## config.mk

```make
export PLATFORM = ihp-sg13g2
export DESIGN_NAME = acc_frame
export DESIGN_NICKNAME = d
export VERILOG_FILES = /design/src/rtl/acc_frame.sv
export SDC_FILE = /design/constraint.sdc
export NUM_CORES = 1
export LEC_CHECK = 0
export BUFFER_PORTS_ARGS = -buffer_cell sg13g2_buf_4
export CORE_AREA = 20 20 100 103
export DETAILED_ROUTE_END_ITERATION = 12
export DIE_AREA = 0 0 120 123
export GPL_TIMING_DRIVEN = 0
export PLACE_DENSITY = 0.66
export SKIP_LAST_GASP = 1
export SLEW_MARGIN = 20
export SYNTH_ARGS = -nofsm -noshare
export SYNTH_HDL_FRONTEND = slang
export SYNTH_SLANG_ARGS = --single-unit
```

## constraint.sdc

```tcl
create_clock -name clk -period 1.52 [get_ports clk]
set_input_delay 0.076 -clock clk [delete_from_list [all_inputs] [get_ports clk]]
set_output_delay 0.076 -clock clk [all_outputs]
set_load 0.03 [all_outputs]
```

## src/rtl/acc_frame.sv

```systemverilog
// acc_frame: frame accumulator summing FRAME_LEN operands per result; define ACC_FRAME_SATURATE_EN to saturate instead of wrap
module acc_frame #(
  parameter int WIDTH = 8,
  parameter int FRAME_LEN = 4
) (
  input  logic             clk,
  input  logic             rst,
  input  logic             clear,
  input  logic             in_valid,
  output logic             in_ready,
  input  logic [WIDTH-1:0] in_data,
  output logic             out_valid,
  input  logic             out_ready,
  output logic [WIDTH-1:0] out_sum,
  output logic             out_cout,
  output logic [7:0]       out_count
);
  typedef enum logic [1:0] {IDLE, ACCUM, HOLD} state_t;
  localparam logic [7:0] FL = 8'(FRAME_LEN);
  state_t state_q, state_d;
  logic [WIDTH-1:0] acc_q, acc_d;
  logic cout_q, cout_d;
  logic [7:0] count_q, count_d;
  logic [WIDTH:0] sum;
  logic in_xfer, out_xfer;
  assign in_ready  = state_q != HOLD;
  assign out_valid = state_q == HOLD;
  assign out_sum   = acc_q;
  assign out_cout  = cout_q;
  assign out_count = count_q;
  // next state and datapath; clear wins over any handshake
  always_comb begin
    state_d  = state_q;
    acc_d    = acc_q;
    cout_d   = cout_q;
    count_d  = count_q;
    sum      = {1'b0, acc_q} + {1'b0, in_data};
    in_xfer  = in_valid && in_ready;
    out_xfer = out_valid && out_ready;
    if (clear) begin
      state_d = IDLE;
      acc_d   = '0;
      cout_d  = 1'b0;
      count_d = '0;
    end else begin
      case (state_q)
        IDLE: if (in_xfer) begin
          acc_d   = in_data;
          cout_d  = 1'b0;
          count_d = 8'd1;
          state_d = (FL == 8'd1) ? HOLD : ACCUM;
        end
        ACCUM: if (in_xfer) begin
`ifdef ACC_FRAME_SATURATE_EN
          acc_d = sum[WIDTH] ? '1 : sum[WIDTH-1:0];
`else
          acc_d = sum[WIDTH-1:0];
`endif
          cout_d  = cout_q | sum[WIDTH];
          count_d = count_q + 8'd1;
          state_d = (count_q + 8'd1 == FL) ? HOLD : ACCUM;
        end
        HOLD: if (out_xfer) begin
          state_d = IDLE;
          acc_d   = '0;
          cout_d  = 1'b0;
          count_d = '0;
        end
        default: state_d = IDLE;
      endcase
    end
  end
  // state registers with synchronous active-low reset
  always_ff @(posedge clk) begin
    if (!rst) begin
      state_q <= IDLE;
      acc_q   <= '0;
      cout_q  <= 1'b0;
      count_q <= '0;
    end else begin
      state_q <= state_d;
      acc_q   <= acc_d;
      cout_q  <= cout_d;
      count_q <= count_d;
    end
  end
endmodule

```

## ihp-sg13g2_excerpts/config.mk

```make
# Excerpt of ihp-sg13g2/config.mk
# The design's config.mk overrides what is set with ?=.
export DONT_USE_CELLS += \
sg13g2_lgcp_1 \
sg13g2_sighold \
sg13g2_slgcp_1 \
sg13g2_dfrbp_2
export MIN_ROUTING_LAYER    ?= Metal2
export MAX_ROUTING_LAYER    ?= Metal5
```

## ihp-sg13g2_excerpts/tech.lef

```lef
# Excerpt of ihp-sg13g2/lef/sg13g2_tech.lef
LAYER Metal2
  TYPE ROUTING ;
  DIRECTION VERTICAL ;
  PITCH 0.48 ;
  WIDTH 0.20 ;
END Metal2
LAYER Metal3
  TYPE ROUTING ;
  DIRECTION HORIZONTAL ;
  PITCH 0.42 ;
  WIDTH 0.20 ;
END Metal3
LAYER Metal4
  TYPE ROUTING ;
  DIRECTION VERTICAL ;
  PITCH 0.48 ;
  WIDTH 0.20 ;
END Metal4
LAYER Metal5
  TYPE ROUTING ;
  DIRECTION HORIZONTAL ;
  PITCH 0.42 ;
  WIDTH 0.20 ;
END Metal5
# Excerpt of ihp-sg13g2/lef/sg13g2_stdcell.lef
SITE CoreSite
  CLASS CORE ;
  SIZE 0.48 BY 3.78 ;
END CoreSite
```

## ihp-sg13g2_excerpts/setRC.tcl

```tcl
# Excerpt of ihp-sg13g2/setRC.tcl
# Resistance in kohm and capacitance in pF, per um of wire. Final timing uses extracted values instead.
set_layer_rc -layer Metal2 -resistance 2.53519E-03 -capacitance 1.69121E-04
set_layer_rc -layer Metal3 -resistance 1.54329E-03 -capacitance 1.82832E-04
set_layer_rc -layer Metal4 -resistance 6.31424E-04 -capacitance 1.66454E-04
set_layer_rc -layer Metal5 -resistance 6.84051E-04 -capacitance 8.57431E-05
set_wire_rc -signal -resistance 2.07259E-03 -capacitance 1.73072E-04
set_wire_rc -clock -resistance 2.48603E-03 -capacitance 1.44812E-04
```

## ihp-sg13g2_excerpts/cells.lib

```liberty
/* An excerpt, not the whole library; the values are those that the flow read. It holds, for a
   selection of cell families, the type with the most total area after synthesis of the first run.
   It also covers part of the worst setup path after synthesis of the first run. Some of that path's
   arcs have their delay table, in full. Further tables are examples, with their first few index
   points only. Other cells, attributes and tables are omitted. */
/* ihp-sg13g2/lib/sg13g2_stdcell_typ_1p20V_25C.lib */
library (sg13g2_stdcell_typ_1p20V_25C) {
  delay_model : table_lookup;
  capacitive_load_unit (1,pf);
  leakage_power_unit : "1pW";
  time_unit : "1ns";
  voltage_unit : "1V";
  nom_temperature : 25;
  nom_voltage : 1.2;
  operating_conditions (sg13g2_stdcell_typ_1p20V_25C) {
    process : 1;
    temperature : 25;
    voltage : 1.2;
  }
  power_lut_template (POWER_7x7ds1) {
    variable_1 : input_transition_time;
    variable_2 : total_output_net_capacitance;
  }
  lu_table_template (TIMING_DELAY_7x7ds1) {
    variable_1 : input_net_transition;
    variable_2 : total_output_net_capacitance;
  }
  power_lut_template (passive_POWER_7x1ds1) {
    variable_1 : input_transition_time;
  }
  cell (sg13g2_a21oi_1) {
    area : 9.072;
    cell_leakage_power : 114.477;
    pin (Y) {
      direction : "output";
      function : "!((A1*A2)+B1)";
    }
    pin (A1) {
      direction : "input";
      capacitance : 0.00301392;
    }
    pin (A2) {
      direction : "input";
      capacitance : 0.00304949;
    }
    pin (B1) {
      direction : "input";
      capacitance : 0.00287829;
    }
  }
  cell (sg13g2_dfrbpq_1) {
    area : 48.9888;
    cell_leakage_power : 510.516;
    pin (Q) {
      direction : "output";
      function : "IQ";
      timing () {
        related_pin : "CLK";
        timing_sense : non_unate;
        timing_type : rising_edge;
        cell_rise (TIMING_DELAY_7x7ds1) {
          index_1 ("0.0186, 0.0966, 0.174, 0.3294, 0.6408, 1.263, 2.5074");
          index_2 ("0.001, 0.0234, 0.039, 0.0648, 0.108, 0.18, 0.3");
          values ( \
            "0.156312, 0.221556, 0.264872, 0.336742, 0.456284, 0.655461, 0.98727", \
            "0.193883, 0.259702, 0.303134, 0.374646, 0.494267, 0.693571, 1.02603", \
            "0.219552, 0.28525, 0.328671, 0.400172, 0.519756, 0.718981, 1.05283", \
            "0.258003, 0.323679, 0.367198, 0.438686, 0.558207, 0.75734, 1.0894", \
            "0.313349, 0.378983, 0.422406, 0.494019, 0.613563, 0.812697, 1.14462", \
            "0.389671, 0.455303, 0.498808, 0.570266, 0.689911, 0.889149, 1.22102", \
            "0.492522, 0.55849, 0.601935, 0.673454, 0.793027, 0.992345, 1.32417" \
          );
        }
      }
    }
    pin (CLK) {
      direction : "input";
      capacitance : 0.00276968;
      internal_power () {
        rise_power (passive_POWER_7x1ds1) {
          index_1 ("0.0186, 0.0966");
          values ( \
            "0.0110468, 0.0106605" \
          );
        }
      }
    }
    pin (D) {
      direction : "input";
      capacitance : 0.00141962;
    }
    pin (RESET_B) {
      direction : "input";
      capacitance : 0.00508666;
    }
    ff (IQ,IQN) {
      clear : "RESET_B'";
      clocked_on : "CLK";
      next_state : "D";
    }
  }
  cell (sg13g2_nand4_1) {
    area : 10.8864;
    pin (Y) {
      direction : "output";
      function : "!(A*B*C*D)";
      timing () {
        related_pin : "D";
        timing_sense : negative_unate;
        timing_type : combinational;
        cell_fall (TIMING_DELAY_7x7ds1) {
          index_1 ("0.0186, 0.0966, 0.174, 0.3294, 0.6408, 1.263, 2.5074");
          index_2 ("0.001, 0.0234, 0.039, 0.0648, 0.108, 0.18, 0.3");
          values ( \
            "0.0829563, 0.26089, 0.383439, 0.585524, 0.924268, 1.4886, 2.429", \
            "0.108794, 0.289985, 0.412895, 0.615797, 0.954387, 1.51909, 2.45905", \
            "0.1265, 0.313436, 0.436884, 0.639755, 0.978807, 1.54337, 2.48389", \
            "0.15249, 0.354015, 0.480567, 0.684932, 1.02435, 1.58912, 2.53059", \
            "0.187634, 0.422377, 0.557601, 0.77073, 1.11463, 1.68012, 2.62139", \
            "0.228723, 0.531543, 0.685669, 0.918641, 1.28188, 1.86062, 2.80524", \
            "0.284925, 0.693449, 0.885356, 1.15815, 1.56272, 2.18255, 3.1595" \
          );
        }
      }
    }
    pin (A) {
      direction : "input";
      capacitance : 0.00287103;
    }
    pin (B) {
      direction : "input";
      capacitance : 0.00301034;
    }
    pin (C) {
      direction : "input";
      capacitance : 0.00302907;
    }
    pin (D) {
      direction : "input";
      capacitance : 0.00299934;
    }
  }
  cell (sg13g2_nor2_1) {
    area : 7.2576;
    cell_leakage_power : 82.9235;
    pin (Y) {
      direction : "output";
      function : "!(A+B)";
      internal_power () {
        related_pin : "B";
        rise_power (POWER_7x7ds1) {
          index_1 ("0.0186, 0.0966");
          index_2 ("0.001, 0.0234");
          values ( \
            "0.00214703, 0.00254861", \
            "0.00206685, 0.00230515" \
          );
        }
      }
    }
    pin (A) {
      direction : "input";
      capacitance : 0.00304068;
    }
    pin (B) {
      direction : "input";
      capacitance : 0.00291906;
    }
  }
  cell (sg13g2_o21ai_1) {
    area : 9.072;
    cell_leakage_power : 126.64;
    pin (Y) {
      direction : "output";
      function : "!((A1+A2)*B1)";
      timing () {
        related_pin : "A2";
        timing_sense : negative_unate;
        timing_type : combinational;
        cell_rise (TIMING_DELAY_7x7ds1) {
          index_1 ("0.0186, 0.0966, 0.174, 0.3294, 0.6408, 1.263, 2.5074");
          index_2 ("0.001, 0.0234, 0.039, 0.0648, 0.108, 0.18, 0.3");
          values ( \
            "0.0584838, 0.216364, 0.323736, 0.501108, 0.797254, 1.29094, 2.11355", \
            "0.0878974, 0.251992, 0.359716, 0.537206, 0.834034, 1.32767, 2.1505", \
            "0.108542, 0.286795, 0.394957, 0.572486, 0.869307, 1.3633, 2.186", \
            "0.138326, 0.351492, 0.466028, 0.646014, 0.942668, 1.43697, 2.25916", \
            "0.182284, 0.454787, 0.590403, 0.787454, 1.09313, 1.58775, 2.4096", \
            "0.246029, 0.602823, 0.773941, 1.01491, 1.36082, 1.8818, 2.7062", \
            "0.341258, 0.812032, 1.03885, 1.34698, 1.78162, 2.39048, 3.28783" \
          );
        }
      }
    }
    pin (A1) {
      direction : "input";
      capacitance : 0.00337155;
    }
    pin (A2) {
      direction : "input";
      capacitance : 0.0033406;
    }
    pin (B1) {
      direction : "input";
      capacitance : 0.00320963;
    }
  }
}
```

Yosys cells after proc, flatten, opt, wreduce, memory -nomap -nowiden --
Cells that the tools add are included.
Storage, ports and cells: word-level logic and storage cells 38, output and inout port bits 19, flip-flop bits (word level) 19, bits of input ports 13
Cells by class: bitwise operators 2, equality and inequality tests 7, add/subtract/negate cells 2, multiplexer cells 16, reduce and logical (&&, ||, !) cells 7
Operators by type and width (count):
- case mux 8 bit (3 select lines) | 2
- 2-to-1 mux 8 bit | 5
- adder 8 x 8 -> 9 bit | 1
- adder 8 x 1 -> 8 bit (second input constant) | 1
- == test 8 x 3 -> 1 bit (second input constant) | 1
- 2-to-1 mux 2 bit | 4
- != test 2 bit (second input constant) | 3
- case mux 2 bit (3 select lines) | 1
- AND reduction 4 bit | 1
- 2-to-1 mux 1 bit | 3
- case mux 1 bit (3 select lines) | 1
- AND reduction 3 bit | 1
- nonzero test 3 bit | 1
- == test 2 x 1 -> 1 bit (second input constant) | 1
- == test 2 bit (second input constant) | 1
- logical AND 1 bit | 2
- logical NOT 2 bit | 1
- != test 2 x 1 -> 1 bit (second input constant) | 1
- OR reduction 2 bit | 1
- inverter 1 bit | 1
- bitwise OR 1 bit | 1

Logic depth before layout (Yosys ltp) --
Gate-level depths: netlist of the first run.
depth in word-level cells 5, mapped depth 8, depth with buffers taken out 7

Worst setup path after synthesis of the first run --
OpenSTA, ideal clock, no wires.
kind register to register, start reg count_q[0] (netlist: out_count[0]), end reg state_q[1], period minus slack after synthesis 1263 ps, setup slack 257 ps, path buffers 0, library setup time 117 ps, arrival 1146 ps, stages on the path, launching flop included 8, required time 1403 ps, path through dfrbpq_1 -> and4_1 -> and2_1 -> nand4_1 -> nand2b_1 -> nand4_1 -> o21ai_1 -> and2_1
Between the ends: longest elaborated chain between the ends 5
RTL lines:
- start, declared | line 23 | logic [7:0] count_q, count_d;
- start signal, assigned | line 84 | count_q <= count_d;
- adder 8 x 1 -> 8 bit | line 61 | state_d = (count_q + 8'd1 == FL) ? HOLD : ACCUM;
- == test 8 x 3 -> 1 bit | line 61
- 2-to-1 mux 2 bit | line 61
- 2-to-1 mux 2 bit | line 53 | ACCUM: if (in_xfer) begin
- case mux 2 bit (3 select lines) | line 46 | case (state_q)
- end signal, assigned | line 81 | state_q <= state_d;
- end, declared | line 20 | state_t state_q, state_d;
Every way passes these cells. The select of a mux whose other input is x is not followed. A chain may end at the register's enable or synchronous reset.

Worst setup path after layout of the first run --
start reg state_q[1], end reg acc_q[2] (netlist: out_sum[2])
Between the ends: longest elaborated chain between the ends 4, elaborated cells between the ends (all ways) 12, those cells by class eq/ne: 6; mux: 1; reduce/logical: 5
RTL lines:
- != test 2 bit / == test 2 bit (equally long branches) | line 26, 27, 46
- logical AND 1 bit, on equally long branches | line 38, 39
- != test 2 bit (no source line) / != test 2 x 1 -> 1 bit (equally long branches)
- AND reduction 4 bit (no source line)
- end signal, assigned | line 77 | acc_q <= '0;
- end signal, assigned | line 82 | acc_q <= acc_d;
- end, declared | line 21 | logic [WIDTH-1:0] acc_q, acc_d;
Several ways; a longest one is shown, not always the timed one.

Cells and area after synthesis of the first run, for the excerpt's cell types --
Cells by type:
- dfrbpq_1 | count 19, total area 930.8 sq um
- nor2_1 | count 30, total area 217.7 sq um
- a21oi_1 | count 17, total area 154.2 sq um
- o21ai_1 | count 17, total area 154.2 sq um
- nand4_1 | count 4, total area 43.5 sq um
- types not in the excerpt (26) | count 122, total area 1242.4 sq um
- all cells | count 209, total area 2742.9 sq um

Worst setup path after synthesis of the first run, arc by arc --
OpenSTA, ideal clock, no wires.
Start of the path: kind register to register, clock arrival at the launching flip-flop 0.0000 ns
Arcs:
- dfrbpq_1 | pins CLK to Q, transitions rise to rise, input transition 0.0000 ns, output load 0.0523 pF, cell delay 0.2929 ns
- and4_1 | pins A to X, transitions rise to rise, input transition 0.2190 ns, output load 0.0083 pF, cell delay 0.2068 ns
- and2_1 | pins B to X, transitions rise to rise, input transition 0.0629 ns, output load 0.0157 pF, cell delay 0.1339 ns
- nand4_1 | pins D to Y, transitions rise to fall, input transition 0.0785 ns, output load 0.0029 pF, cell delay 0.1182 ns
- nand2b_1 | pins B to Y, transitions fall to rise, input transition 0.0950 ns, output load 0.0031 pF, cell delay 0.0595 ns
- nand4_1 | pins D to Y, transitions rise to fall, input transition 0.0428 ns, output load 0.0062 pF, cell delay 0.1325 ns
- o21ai_1 | pins A2 to Y, transitions fall to rise, input transition 0.1222 ns, output load 0.0026 pF, cell delay 0.1067 ns
- and2_1 | pins B to X, transitions rise to rise, input transition 0.0781 ns, output load 0.0014 pF, cell delay 0.0957 ns
End of the path: arrival 1.1462 ns, required time 1.4032 ns, setup slack 0.2571 ns

==> metrics.yaml, run 1 <==
path_clk_slew_ns: 0.04
utilization_pct: 55.5
worstMarginPinSlew_ns: 0.225
io_pins: 32
tritoncts: "done"
crit_fanout: 8
setup_viol: 0
drt-vias-per-instance: 5.79
netlist-cell-type-count: 31
root_buffer: "buf_4"
hp-class: "in2reg"
antenna_found_initial: 0
drc: 0
cap_violations: 0
netlist_top_cells_area: "dfrbpq_1 34%, nor2_1 7.9%, a21oi_1 5.6%, o21ai_1 5.6%, a22oi_1 5.1%"
num_rows: 21
setup-tns-final_ns: 0
skew_ns: 0.00538
worstSetupStartpointType: "flop"
grt.total_usage_pct: 5.85
metal4WireLength_microns: 39
post-dp-hpwl_microns: 4720
vias: 1603
p_per_area_nw_per_um2: 313
h-tree-depth: 2
synth_top_area_share_pct: 33.9
highest_layer: "Metal4"
drt_iter0_drc: 75
avgSynthCellArea_sq_um: 13.1
ctsHoldBuffers: 0
clock_latency_ns: 0.19
yosysTopAreaCell: "dfrbpq_1"
fillers: 394
drtAntennaViolNets: 0
rr_worst_depth: 10
leakage_nw: 190
end_kind: "flop"
synth_seq_area_share_pct: 33.9
grt_overflow: 0
dieArea_sq_um: 14800
numClockSinks: 19
critPathArrivalTime_ns: 1.51
fin_crit_ns: 1.43
portBuffers: 30
drt-metal2-wl_microns: 3400
final_area_sq_um: 3510
relSlewSlack_pct: 91.0
drive_above_1_share_pct: 17.7
start_util_pct: 43.4
placed_cell_area_sq_um: 3390
finalWirelength_microns: 6040
worstSetupPathType: "reg2reg"
cts_buffers: 5
hold_violations: 0
place_congestion: 0.480
ys.flop_type: "dfrbpq_1"
yosysMostFrequentCell: "nor2_1"
outcome: "completed"
fp.coreArea_sq_um: 6330
n_tap_cell: 0
yosys_warnings: 1
grt_pass1_vias: 1640
synth_common_cells: "30 x nor2_1, 19 x dfrbpq_1, 18 x nand2_1"
wire_per_inst_microns: 21.8
grt_max_degree: 9
fmax_mhz: 697
dr.pass1.iters: 4
synthesis.area_sq_um: 2740
ys_ff_latch: 19
clk_path_buf_depth: 2
rsz0062_at_grt: "false"
drv_fanout: 0
die-height_microns: 123
syn_to_final_growth_pct: 28.0
grt_first_pass_wirelength_microns: 9780
whs_path_depth: 3
slew_violations: 0
cp.required_ns: 1.59
wl_metal3_microns: 2590
synth_cells: 209
die_x_microns: 120
peakVddDrop_mv: 2.70
nets: 291
num_antenna_cells: 0
fin_crit_sh_pct: 94.3
[state kept, by name (all words and copies together) (netlist names)]
name       flops
out_cout       1
state_q        2
out_count      8
out_sum        8
[logic make-up after synthesis]
family	count (synthesis)	share of synthesized area, %
other	1	0.265
XOR/XNOR	4	2.12
flip-flops	19	33.9
multiplexers	7	4.63
AND/OR/NAND/NOR	106	34.0
AO/OA/AOI/OAI	53	19.4
buffers and inverters	19	5.62
[metrics by stage]
stage                     hold WS, ns  setup slack (ns)  instances  power, mW
final                           0.132            0.0861        277       1.10
after global routing            0.146           0.00820        277       1.14
after CTS                       0.131           -0.0197        275       1.11
after detailed placement        0.314            -0.121        268      0.859
after global placement          0.321             0.131        257      0.853
after floorplan                 0.216             0.257        227      0.799
[cells in the final DEF (no fill, tap or decap)]
master,instances
buf_4,41
nor2_1,30
dfrbpq_1,19
tiehi,19
nand2_1,18
o21ai_1,17
a21oi_1,17
inv_1,13
buf_1,13
a22oi_1,13
and2_1,9
nor2b_1,8
nand3_1,8
mux2_1,7
nor3_1,7
nor4_1,5
nand2b_1,4
xor2_1,4
nand4_1,4
and3_1,3
a221oi_1,3
nor2b_2,2
a21o_1,2
and4_1,2
or2_1,2
buf_8,1
a21oi_2,1
nor2_2,1
or3_1,1
or2_2,1
or3_2,1
buf_2,1
[metal layers]
metal	up-vias	global-route usage [%]
Metal2	718	14.9
Metal1	871	-
Metal4	0	0
Metal3	14	9.12
Metal5	-	0
[final timing paths]
| path | slack, ns | to | from |
|---|---|---|---|
| worst max-delay path | 0.09 | out_sum[2]$_SDFFE_PP0P_ | state_q[1]$_SDFFE_PP0P_ |
| worst min-delay path | 0.13 | out_sum[5]$_SDFFE_PP0P_ | in_data[5] |
| worst max register to register | 0.09 | out_sum[2]$_SDFFE_PP0P_ | state_q[1]$_SDFFE_PP0P_ |
| worst min register to register | 0.33 | out_count[3]$_SDFFE_PP0P_ | out_count[3]$_SDFFE_PP0P_ |
[cell type report]
type                       instances  area, sq um  area share [%]
buffer                             7         88.9            2.53
clock inverter                     1         5.44           0.155
inverter                          12         65.3            1.86
clock buffer                       5         72.6            2.07
sequential                        19          931            26.5
tie                               19          138            3.93
multi-input combinational        170         1650            47.0
timing repair buffer              44          561            16.0
[critical path, stage by stage (launching register included)]
cell,delay [ns]
dfrbpq_1,0.19
buf_8,0.08
buf_4,0.11
nor2b_2,0.14
buf_4,0.13
a21oi_2,0.09
nor4_1,0.17
o21ai_1,0.10
mux2_1,0.13
o21ai_1,0.08
and2_1,0.10
[timing repair]
item	4_1_cts	5_1_grt
endpoints found under the setup margin	8	9
hold endpoints to repair	0	0
gates resized for setup	2	4
setup buffers	1	2
[where the power goes]
| part | internal, mW | switching (mW) |
|---|---|---|
| Sequential | 0.688 | 0.00822 |
| Combinational | 0.0697 | 0.0882 |
| Clock | 0.123 | 0.121 |
No activity file was read; power rests on OpenSTA's default activity.
==> inputs of run 2 (changes only) <==
--- a/config.mk
+++ b/config.mk
@@ -10,7 +10,9 @@
 export DETAILED_ROUTE_END_ITERATION = 12
 export DIE_AREA = 0 0 120 123
 export GPL_TIMING_DRIVEN = 0
+export HOLD_SLACK_MARGIN = 0.15
 export PLACE_DENSITY = 0.66
+export REMOVE_ABC_BUFFERS = 1
 export SKIP_LAST_GASP = 1
 export SLEW_MARGIN = 20
 export SYNTH_ARGS = -nofsm -noshare
==> metrics.yaml, run 2 (synthesis results as in run 1) <==
dr.pass1.iters: 4  # unchanged
path_buf_inv: 3  # unchanged
crit_fanout: 8  # unchanged
tritoncts: "done"
finalWirelength_microns: 5630  # -6.7%
busiest_layer: "Metal2"
placed_cell_area_sq_um: 3340  # -1.3%
p_clk_share_pct: 21.7  # -0.5 points
n_tap_cell: 0  # unchanged
grt.metal3_usage_pct: 8.55  # -0.57 points
skew_ns: 0.00803  # +0.00266 ns
h-tree-depth: 2  # unchanged
utilization_pct: 56.3  # +0.77 points
die_x_microns: 120  # unchanged
worstSetupStartpointType: "flop"
drc: 0  # unchanged
internal-power_uw: 884  # +0.42%
drv_fanout: 0  # unchanged
grt_max_degree: 9  # unchanged
slew_violations: 0  # unchanged
hp-class: "in2reg"
worstSetupPathType: "reg2reg"
post-place-ws_ns: -0.290  # -0.169 ns
io_pins: 32  # unchanged
critPathTopFamily: "simple AND/OR/NAND/NOR gates"
grt_overflow: 0  # unchanged
grt_util_metal4_pct: 0.0628  # +0.063 points
worstMarginPinSlew_ns: 0.215  # -0.0100 ns
setup-tns-final_ns: 0  # unchanged
critPathArrivalTime_ns: 1.54  # +0.03 ns
hold_violations: 0  # unchanged
power_frac_seq_pct: 63.5  # about the same
root_buffer: "buf_4"
fin_crit_ns: 1.46  # +0.0283 ns
p_per_area_nw_per_um2: 308  # -1.6%
power.share.combinational_pct: 14.8  # +0.4 points
fp.coreArea_sq_um: 6330  # unchanged
relSlewSlack_pct: 91.4  # +0.40 points
final_common_cell: "buf_4"
cp_cell_sequence: "buf_4 > buf_4 > nor2b_2 > a21oi_2 > buf_4 > nor4_2 > o21ai_1 > mux2_1 > o21ai_1 > and2_1"
cp.required_ns: 1.59  # about the same
drtAntennaViolNets: 0  # unchanged
p_switching_uw: 211  # -2.9%
cts_buffers: 5  # unchanged
instances_no_fill: 280  # +1.1%
num_antenna_cells: 0  # unchanged
antenna_found_initial: 0  # unchanged
fin_crit_sh_pct: 96.2  # +1.9 points
clk_path_buf_depth: 2  # unchanged
drive_above_1_share_pct: 18.6  # +0.88 points
grt_first_pass_wirelength_microns: 9490  # -3.0%
drt_iter0_drc: 58  # -23%
leakage_nw: 187  # -1.5%
fin_ws_ns: 0.0578  # -0.0283 ns
start_util_pct: 43.4  # unchanged
switching_share_pct: 19.3  # -0.52 points
metal2_usage_pct: 14.6  # -0.31 points
drt-vias-per-instance: 5.70  # -1.4%
dieArea_sq_um: 14800  # unchanged
cap_violations: 0  # unchanged
peakVddDrop_mv: 1.76  # -35%
path_clk_slew_ns: 0.04  # about the same
timing.critical_path.mode_cell: "buf_4"
die-height_microns: 123  # unchanged
vias: 1597  # -0.37%
clock_latency_ns: 0.19  # about the same
cpMaxStageDelayCell: "dfrbpq_2"
nets: 294  # +1.0%
portBuffers: 31  # +3.3%
dp.cells: 266  # -0.75%
end_kind: "flop"
outcome: "completed"
syn_to_final_growth_pct: 29.8
place_congestion: 0.488  # +1.6%
numClockSinks: 19  # unchanged
critPathMaxStageDelay_ns: 0.21  # +0.02 ns
grt_pass1_vias: 1626  # -0.85%
wire_per_inst_microns: 20.1  # -7.7%
setup_viol: 0  # unchanged
fmax_mhz: 684  # -1.9%
final_area_sq_um: 3560  # +1.4%
grt.total_usage_pct: 5.63  # -0.21 points
num_rows: 21  # unchanged
layout_common_cells: "40 x buf_4, 29 x nor2_1, 19 x tiehi"
post-dp-hpwl_microns: 4320  # -8.4%
rsz0062_at_grt: "true"
[run 2: power groups by stage]
stage	registers (mW)	logic [mW]	clock network, mW
finish	0.696	0.162	0.238
global route	0.696	0.180	0.268
CTS	0.695	0.158	0.250
detailed placement	0.704	0.151	0
global placement	0.710	0.138	0
floorplan	0.715	0.0778	0
[run 2: metal layers]
layer	share of wire (%)	routed length, microns
Metal2	55	3090
Metal3	44	2480
Metal4	1.1	63
Metal5	0	0
[run 2: what timing repair did]
action / 4_1_cts / 5_1_grt
endpoints found under the hold margin: 3 / 0
setup buffers: 2 / 3
hold buffers: 3 / 0
pin swaps: 0 / 2
resized for setup: 8 / 6
setup endpoints to repair: 7 / 7
[run 2: metrics by stage]
stage / total power [mW] / hold WS (ns)
after floorplan: 0.793 / 0.216
after global placement: 0.848 / 0.316
after detailed placement: 0.855 / 0.314
after CTS: 1.10 / 0.161
after global routing: 1.14 / 0.171
final: 1.10 / 0.169
[run 2: layout make-up]
type / count / area, sq um
Tie cell: 19 / 138
Multi-Input combinational cell: 170 / 1670
Clock buffer: 5 / 72.6
Timing Repair Buffer: 54 / 677
Inverter: 12 / 65.3
Sequential cell: 19 / 933
Fill cell: 383 / 2760
Clock inverter: 1 / 5.44
[run 2: tightest hold or removal path, stage by stage]
cell	delay, ns
buf_4	0.06
nor2b_1	0.11
and2_1	0.08
[run 2: final timing paths]
kind,end,cells past startpoint,slack (ns),start
min,state_q[1]$_SDFFE_PP0P_,3,0.17,rst
max reg2reg,out_sum[2]$_SDFFE_PP0P_,10,0.06,state_q[1]$_SDFFE_PP0P_
max,out_sum[2]$_SDFFE_PP0P_,10,0.06,state_q[1]$_SDFFE_PP0P_
min reg2reg,out_count[3]$_SDFFE_PP0P_,2,0.33,out_count[3]$_SDFFE_PP0P_
==> inputs of run 3 (changes only) <==
--- a/config.mk
+++ b/config.mk
@@ -5,13 +5,14 @@
 export SDC_FILE = /design/constraint.sdc
 export NUM_CORES = 1
 export LEC_CHECK = 0
+export ABC_AREA = 1
 export BUFFER_PORTS_ARGS = -buffer_cell sg13g2_buf_4
-export CORE_AREA = 20 20 100 103
+export CORE_AREA = 20 20 92 95
 export DETAILED_ROUTE_END_ITERATION = 12
-export DIE_AREA = 0 0 120 123
+export DIE_AREA = 0 0 112 115
 export GPL_TIMING_DRIVEN = 0
 export HOLD_SLACK_MARGIN = 0.15
-export PLACE_DENSITY = 0.66
+export PLACE_DENSITY = 0.68
 export REMOVE_ABC_BUFFERS = 1
 export SKIP_LAST_GASP = 1
 export SLEW_MARGIN = 20
==> metrics.yaml, run 3 <==
antenna_found_initial: 0  # unchanged
n_tap_cell: 0  # unchanged
die_x_microns: 112  # -6.7%
dp.cells: 212  # -20%
leakage_nw: 145  # -23%
ys_ff_latch: 19  # unchanged
critPathArrivalTime_ns: 1.49  # -0.05 ns
root_buffer: "buf_4"
netlist-cell-type-count: 25  # -19%
setup_viol: 0  # unchanged
critPathMaxStageDelay_ns: 0.35  # +0.14 ns
synth_cells: 161  # -23%
fin_crit_sh_pct: 94.2  # -2.0 points
fp.coreArea_sq_um: 5140  # -19%
grt_pass1_vias: 1196  # -26%
worstMarginPinSlew_ns: 0.288  # +0.0734 ns
nets: 248  # -16%
drt-vias-per-instance: 5.26  # -7.8%
synth_common_cells: "33 x a21oi_1, 19 x dfrbpq_1, 18 x nand2_1"
slew_violations: 0  # unchanged
worstSetupPathType: "in2reg"
hold_violations: 0  # unchanged
num_antenna_cells: 0  # unchanged
ys.flop_type: "dfrbpq_1"
cpMaxStageDelayCell: "dlygate4sd3_1"
path_buf_inv: 2  # -1
portBuffers: 31  # unchanged
relSlewSlack_pct: 88.5  # -2.9 points
fin_crit_ns: 1.43  # -0.0297 ns
cts_buffers: 5  # unchanged
cp_cell_sequence: "dlygate4sd3_1 > buf_4 > nand2_2 > o21ai_1 > nand2_2 > nand2_2 > nand2_2 > nand2_2 > nand2_2 > nand2_2 > nand2_2 > nand2_2 > nand2_2 > nand2_2 > nand2_2 > nand2_2 > nand2_2 > a21oi_2"
path_clk_slew_ns: 0.04  # about the same
timing.critical_path.mode_cell: "nand2_2"
yosysTopAreaCell: "dfrbpq_1"
clock_latency_ns: 0.19  # about the same
end_kind: "flop"
grt.total_usage_pct: 5.18  # -0.45 points
critPathTopFamily: "simple AND/OR/NAND/NOR gates"
yosys_warnings: 1  # unchanged
drt_iter0_drc: 101  # +74%
p_per_area_nw_per_um2: 348  # +13%
post-dp-hpwl_microns: 3580  # -17%
grt_overflow: 0  # unchanged
hp-class: "in2reg"
layout_common_cells: "38 x buf_4, 33 x a21oi_1, 19 x tiehi"
die-height_microns: 115  # -6.5%
tritoncts: "done"
drtAntennaViolNets: 0  # unchanged
final_common_cell: "buf_4"
clk_path_buf_depth: 2  # unchanged
peakVddDrop_mv: 4.91  # +180%
num_rows: 19  # -9.5%
outcome: "completed"
drc: 0  # unchanged
instances_no_fill: 234  # -16%
fillers: 275  # -28%
synth_seq_area_share_pct: 41.4  # +7.4 points
numClockSinks: 19  # unchanged
yosysMostFrequentCell: "a21oi_1"
skew_ns: 0.00518  # -0.00286 ns
final_area_sq_um: 3160  # -11%
avgSynthCellArea_sq_um: 14.0  # +6.5%
netlist_top_cells_area: "dfrbpq_1 41%, a21oi_1 13%, nand2_2 7.3%, o21ai_1 6.5%, nand2_1 5.8%"
fmax_mhz: 698  # +2.1%
placed_cell_area_sq_um: 2830  # -15%
crit_fanout: 3  # -5
worstSetupStartpointType: "primary input"
synth_top_area_share_pct: 41.4  # +7.4 points
grt_first_pass_wirelength_microns: 7280  # -23%
grt_max_degree: 9  # unchanged
dieArea_sq_um: 12900  # -13%
syn_to_final_growth_pct: 40.3
cap_violations: 0  # unchanged
finalWirelength_microns: 4680  # -17%
wire_per_inst_microns: 20.0  # -0.55%
h-tree-depth: 2  # unchanged
rsz0062_at_grt: "true"
start_util_pct: 43.8  # +0.43 points
dr.pass1.iters: 4  # unchanged
synthesis.area_sq_um: 2250  # -18%
place_congestion: 0.490  # +0.39%
vias: 1231  # -23%
drive_above_1_share_pct: 29.1  # +10 points
io_pins: 32  # unchanged
cp.required_ns: 1.58  # about the same
drv_fanout: 0  # unchanged
## run 3: cell types whose count changed after synthesis, sizes merged, moves of 6 or more
| cell | delta |
|---|---|
| and2 | -8 |
| a21oi | +16 |
| mux2 | -7 |
| nor2 | -16 |
| nand2 | +15 |
| nor3 | -6 |
| a22oi | -13 |
## run 3: path summary, 6_finish.rpt
| check | start | to | slack (ns) | cells after the start |
|---|---|---|---|---|
| worst max register to register | state_q[1]$_SDFFE_PP0P_ | out_count[4]$_SDFFE_PP0P_ | 0.14 | 13 |
| worst max-delay path | in_data[0] | out_cout$_SDFFE_PP0P_ | 0.09 | 18 |
| worst min register to register | out_count[1]$_SDFFE_PP0P_ | out_count[1]$_SDFFE_PP0P_ | 0.32 | 2 |
| worst min-delay path | in_valid | out_cout$_SDFFE_PP0P_ | 0.20 | 5 |
## run 3: cells by family (layout without fill, tap and decap cells)
group,Yosys count,in the layout,share of synthesized area (%)
AND/OR/NAND/NOR,62,62,25.2
AO/OA/AOI/OAI,53,53,22.3
flip-flops,19,19,41.4
buffers and inverters,18,73,5.65
XOR/XNOR,8,8,5.16
other,1,19,0.323
## run 3: timing repair
action | 4_1_cts | 5_1_grt
gates resized for setup | 4 | 4
cloned | 0 | 0
setup endpoints to repair | 6 | 8
pin swaps | 0 | 2
setup buffers | 0 | 6
hold endpoints to repair | 9 | 0
hold buffers | 11 | 0
## run 3: layout make-up
cell class	instances	area, sq um	share of cell area (%)
Multi-Input combinational cell	123	1200	38.0
Sequential cell	19	933	29.5
Timing Repair Buffer	52	717	22.7
Tie cell	19	138	4.37
Inverter	15	92.5	2.93
Clock buffer	5	72.6	2.30
Clock inverter	1	5.44	0.172
## run 3: report_power, final
part	internal [mW]	total [mW]	switching [mW]
clock	0.123	0.238	0.115
sequential	0.692	0.703	0.0108
combinational	0.0718	0.157	0.0850
## run 3: worst register-to-register path, delay by kind of cell (launching register included)
kind / cells / stage delay [ns]
buffers and inverters: 6 / 0.49
AND/OR/NAND/NOR: 5 / 0.42
flip-flops: 1 / 0.22
AO/OA/AOI/OAI: 2 / 0.15
## run 3: per-layer routing
metal	track usage, %	vias up	wire length, microns
Metal5	0	-	0
Metal4	0	0	155
Metal3	7.58	29	1910
Metal2	14.1	517	2620
Metal1	-	685	-
## run 3: metrics by stage
stage | total power [mW] | setup WS [ns] | utilization, % | hold slack [ns] | setup TNS (ns)
finish | 1.10 | 0.0875 | 61.5 | 0.197 | 0
global route | 1.14 | -0.0115 | 61.5 | 0.209 | -0.0193
CTS | 1.10 | 0.0389 | 60.2 | 0.194 | 0
detailed placement | 0.841 | -0.234 | 55.1 | 0.304 | -1.19
global placement | 0.834 | -0.00192 | 54.4 | 0.296 | -0.00192
floorplan | 0.785 | 0.104 | - | 0.208 | 0
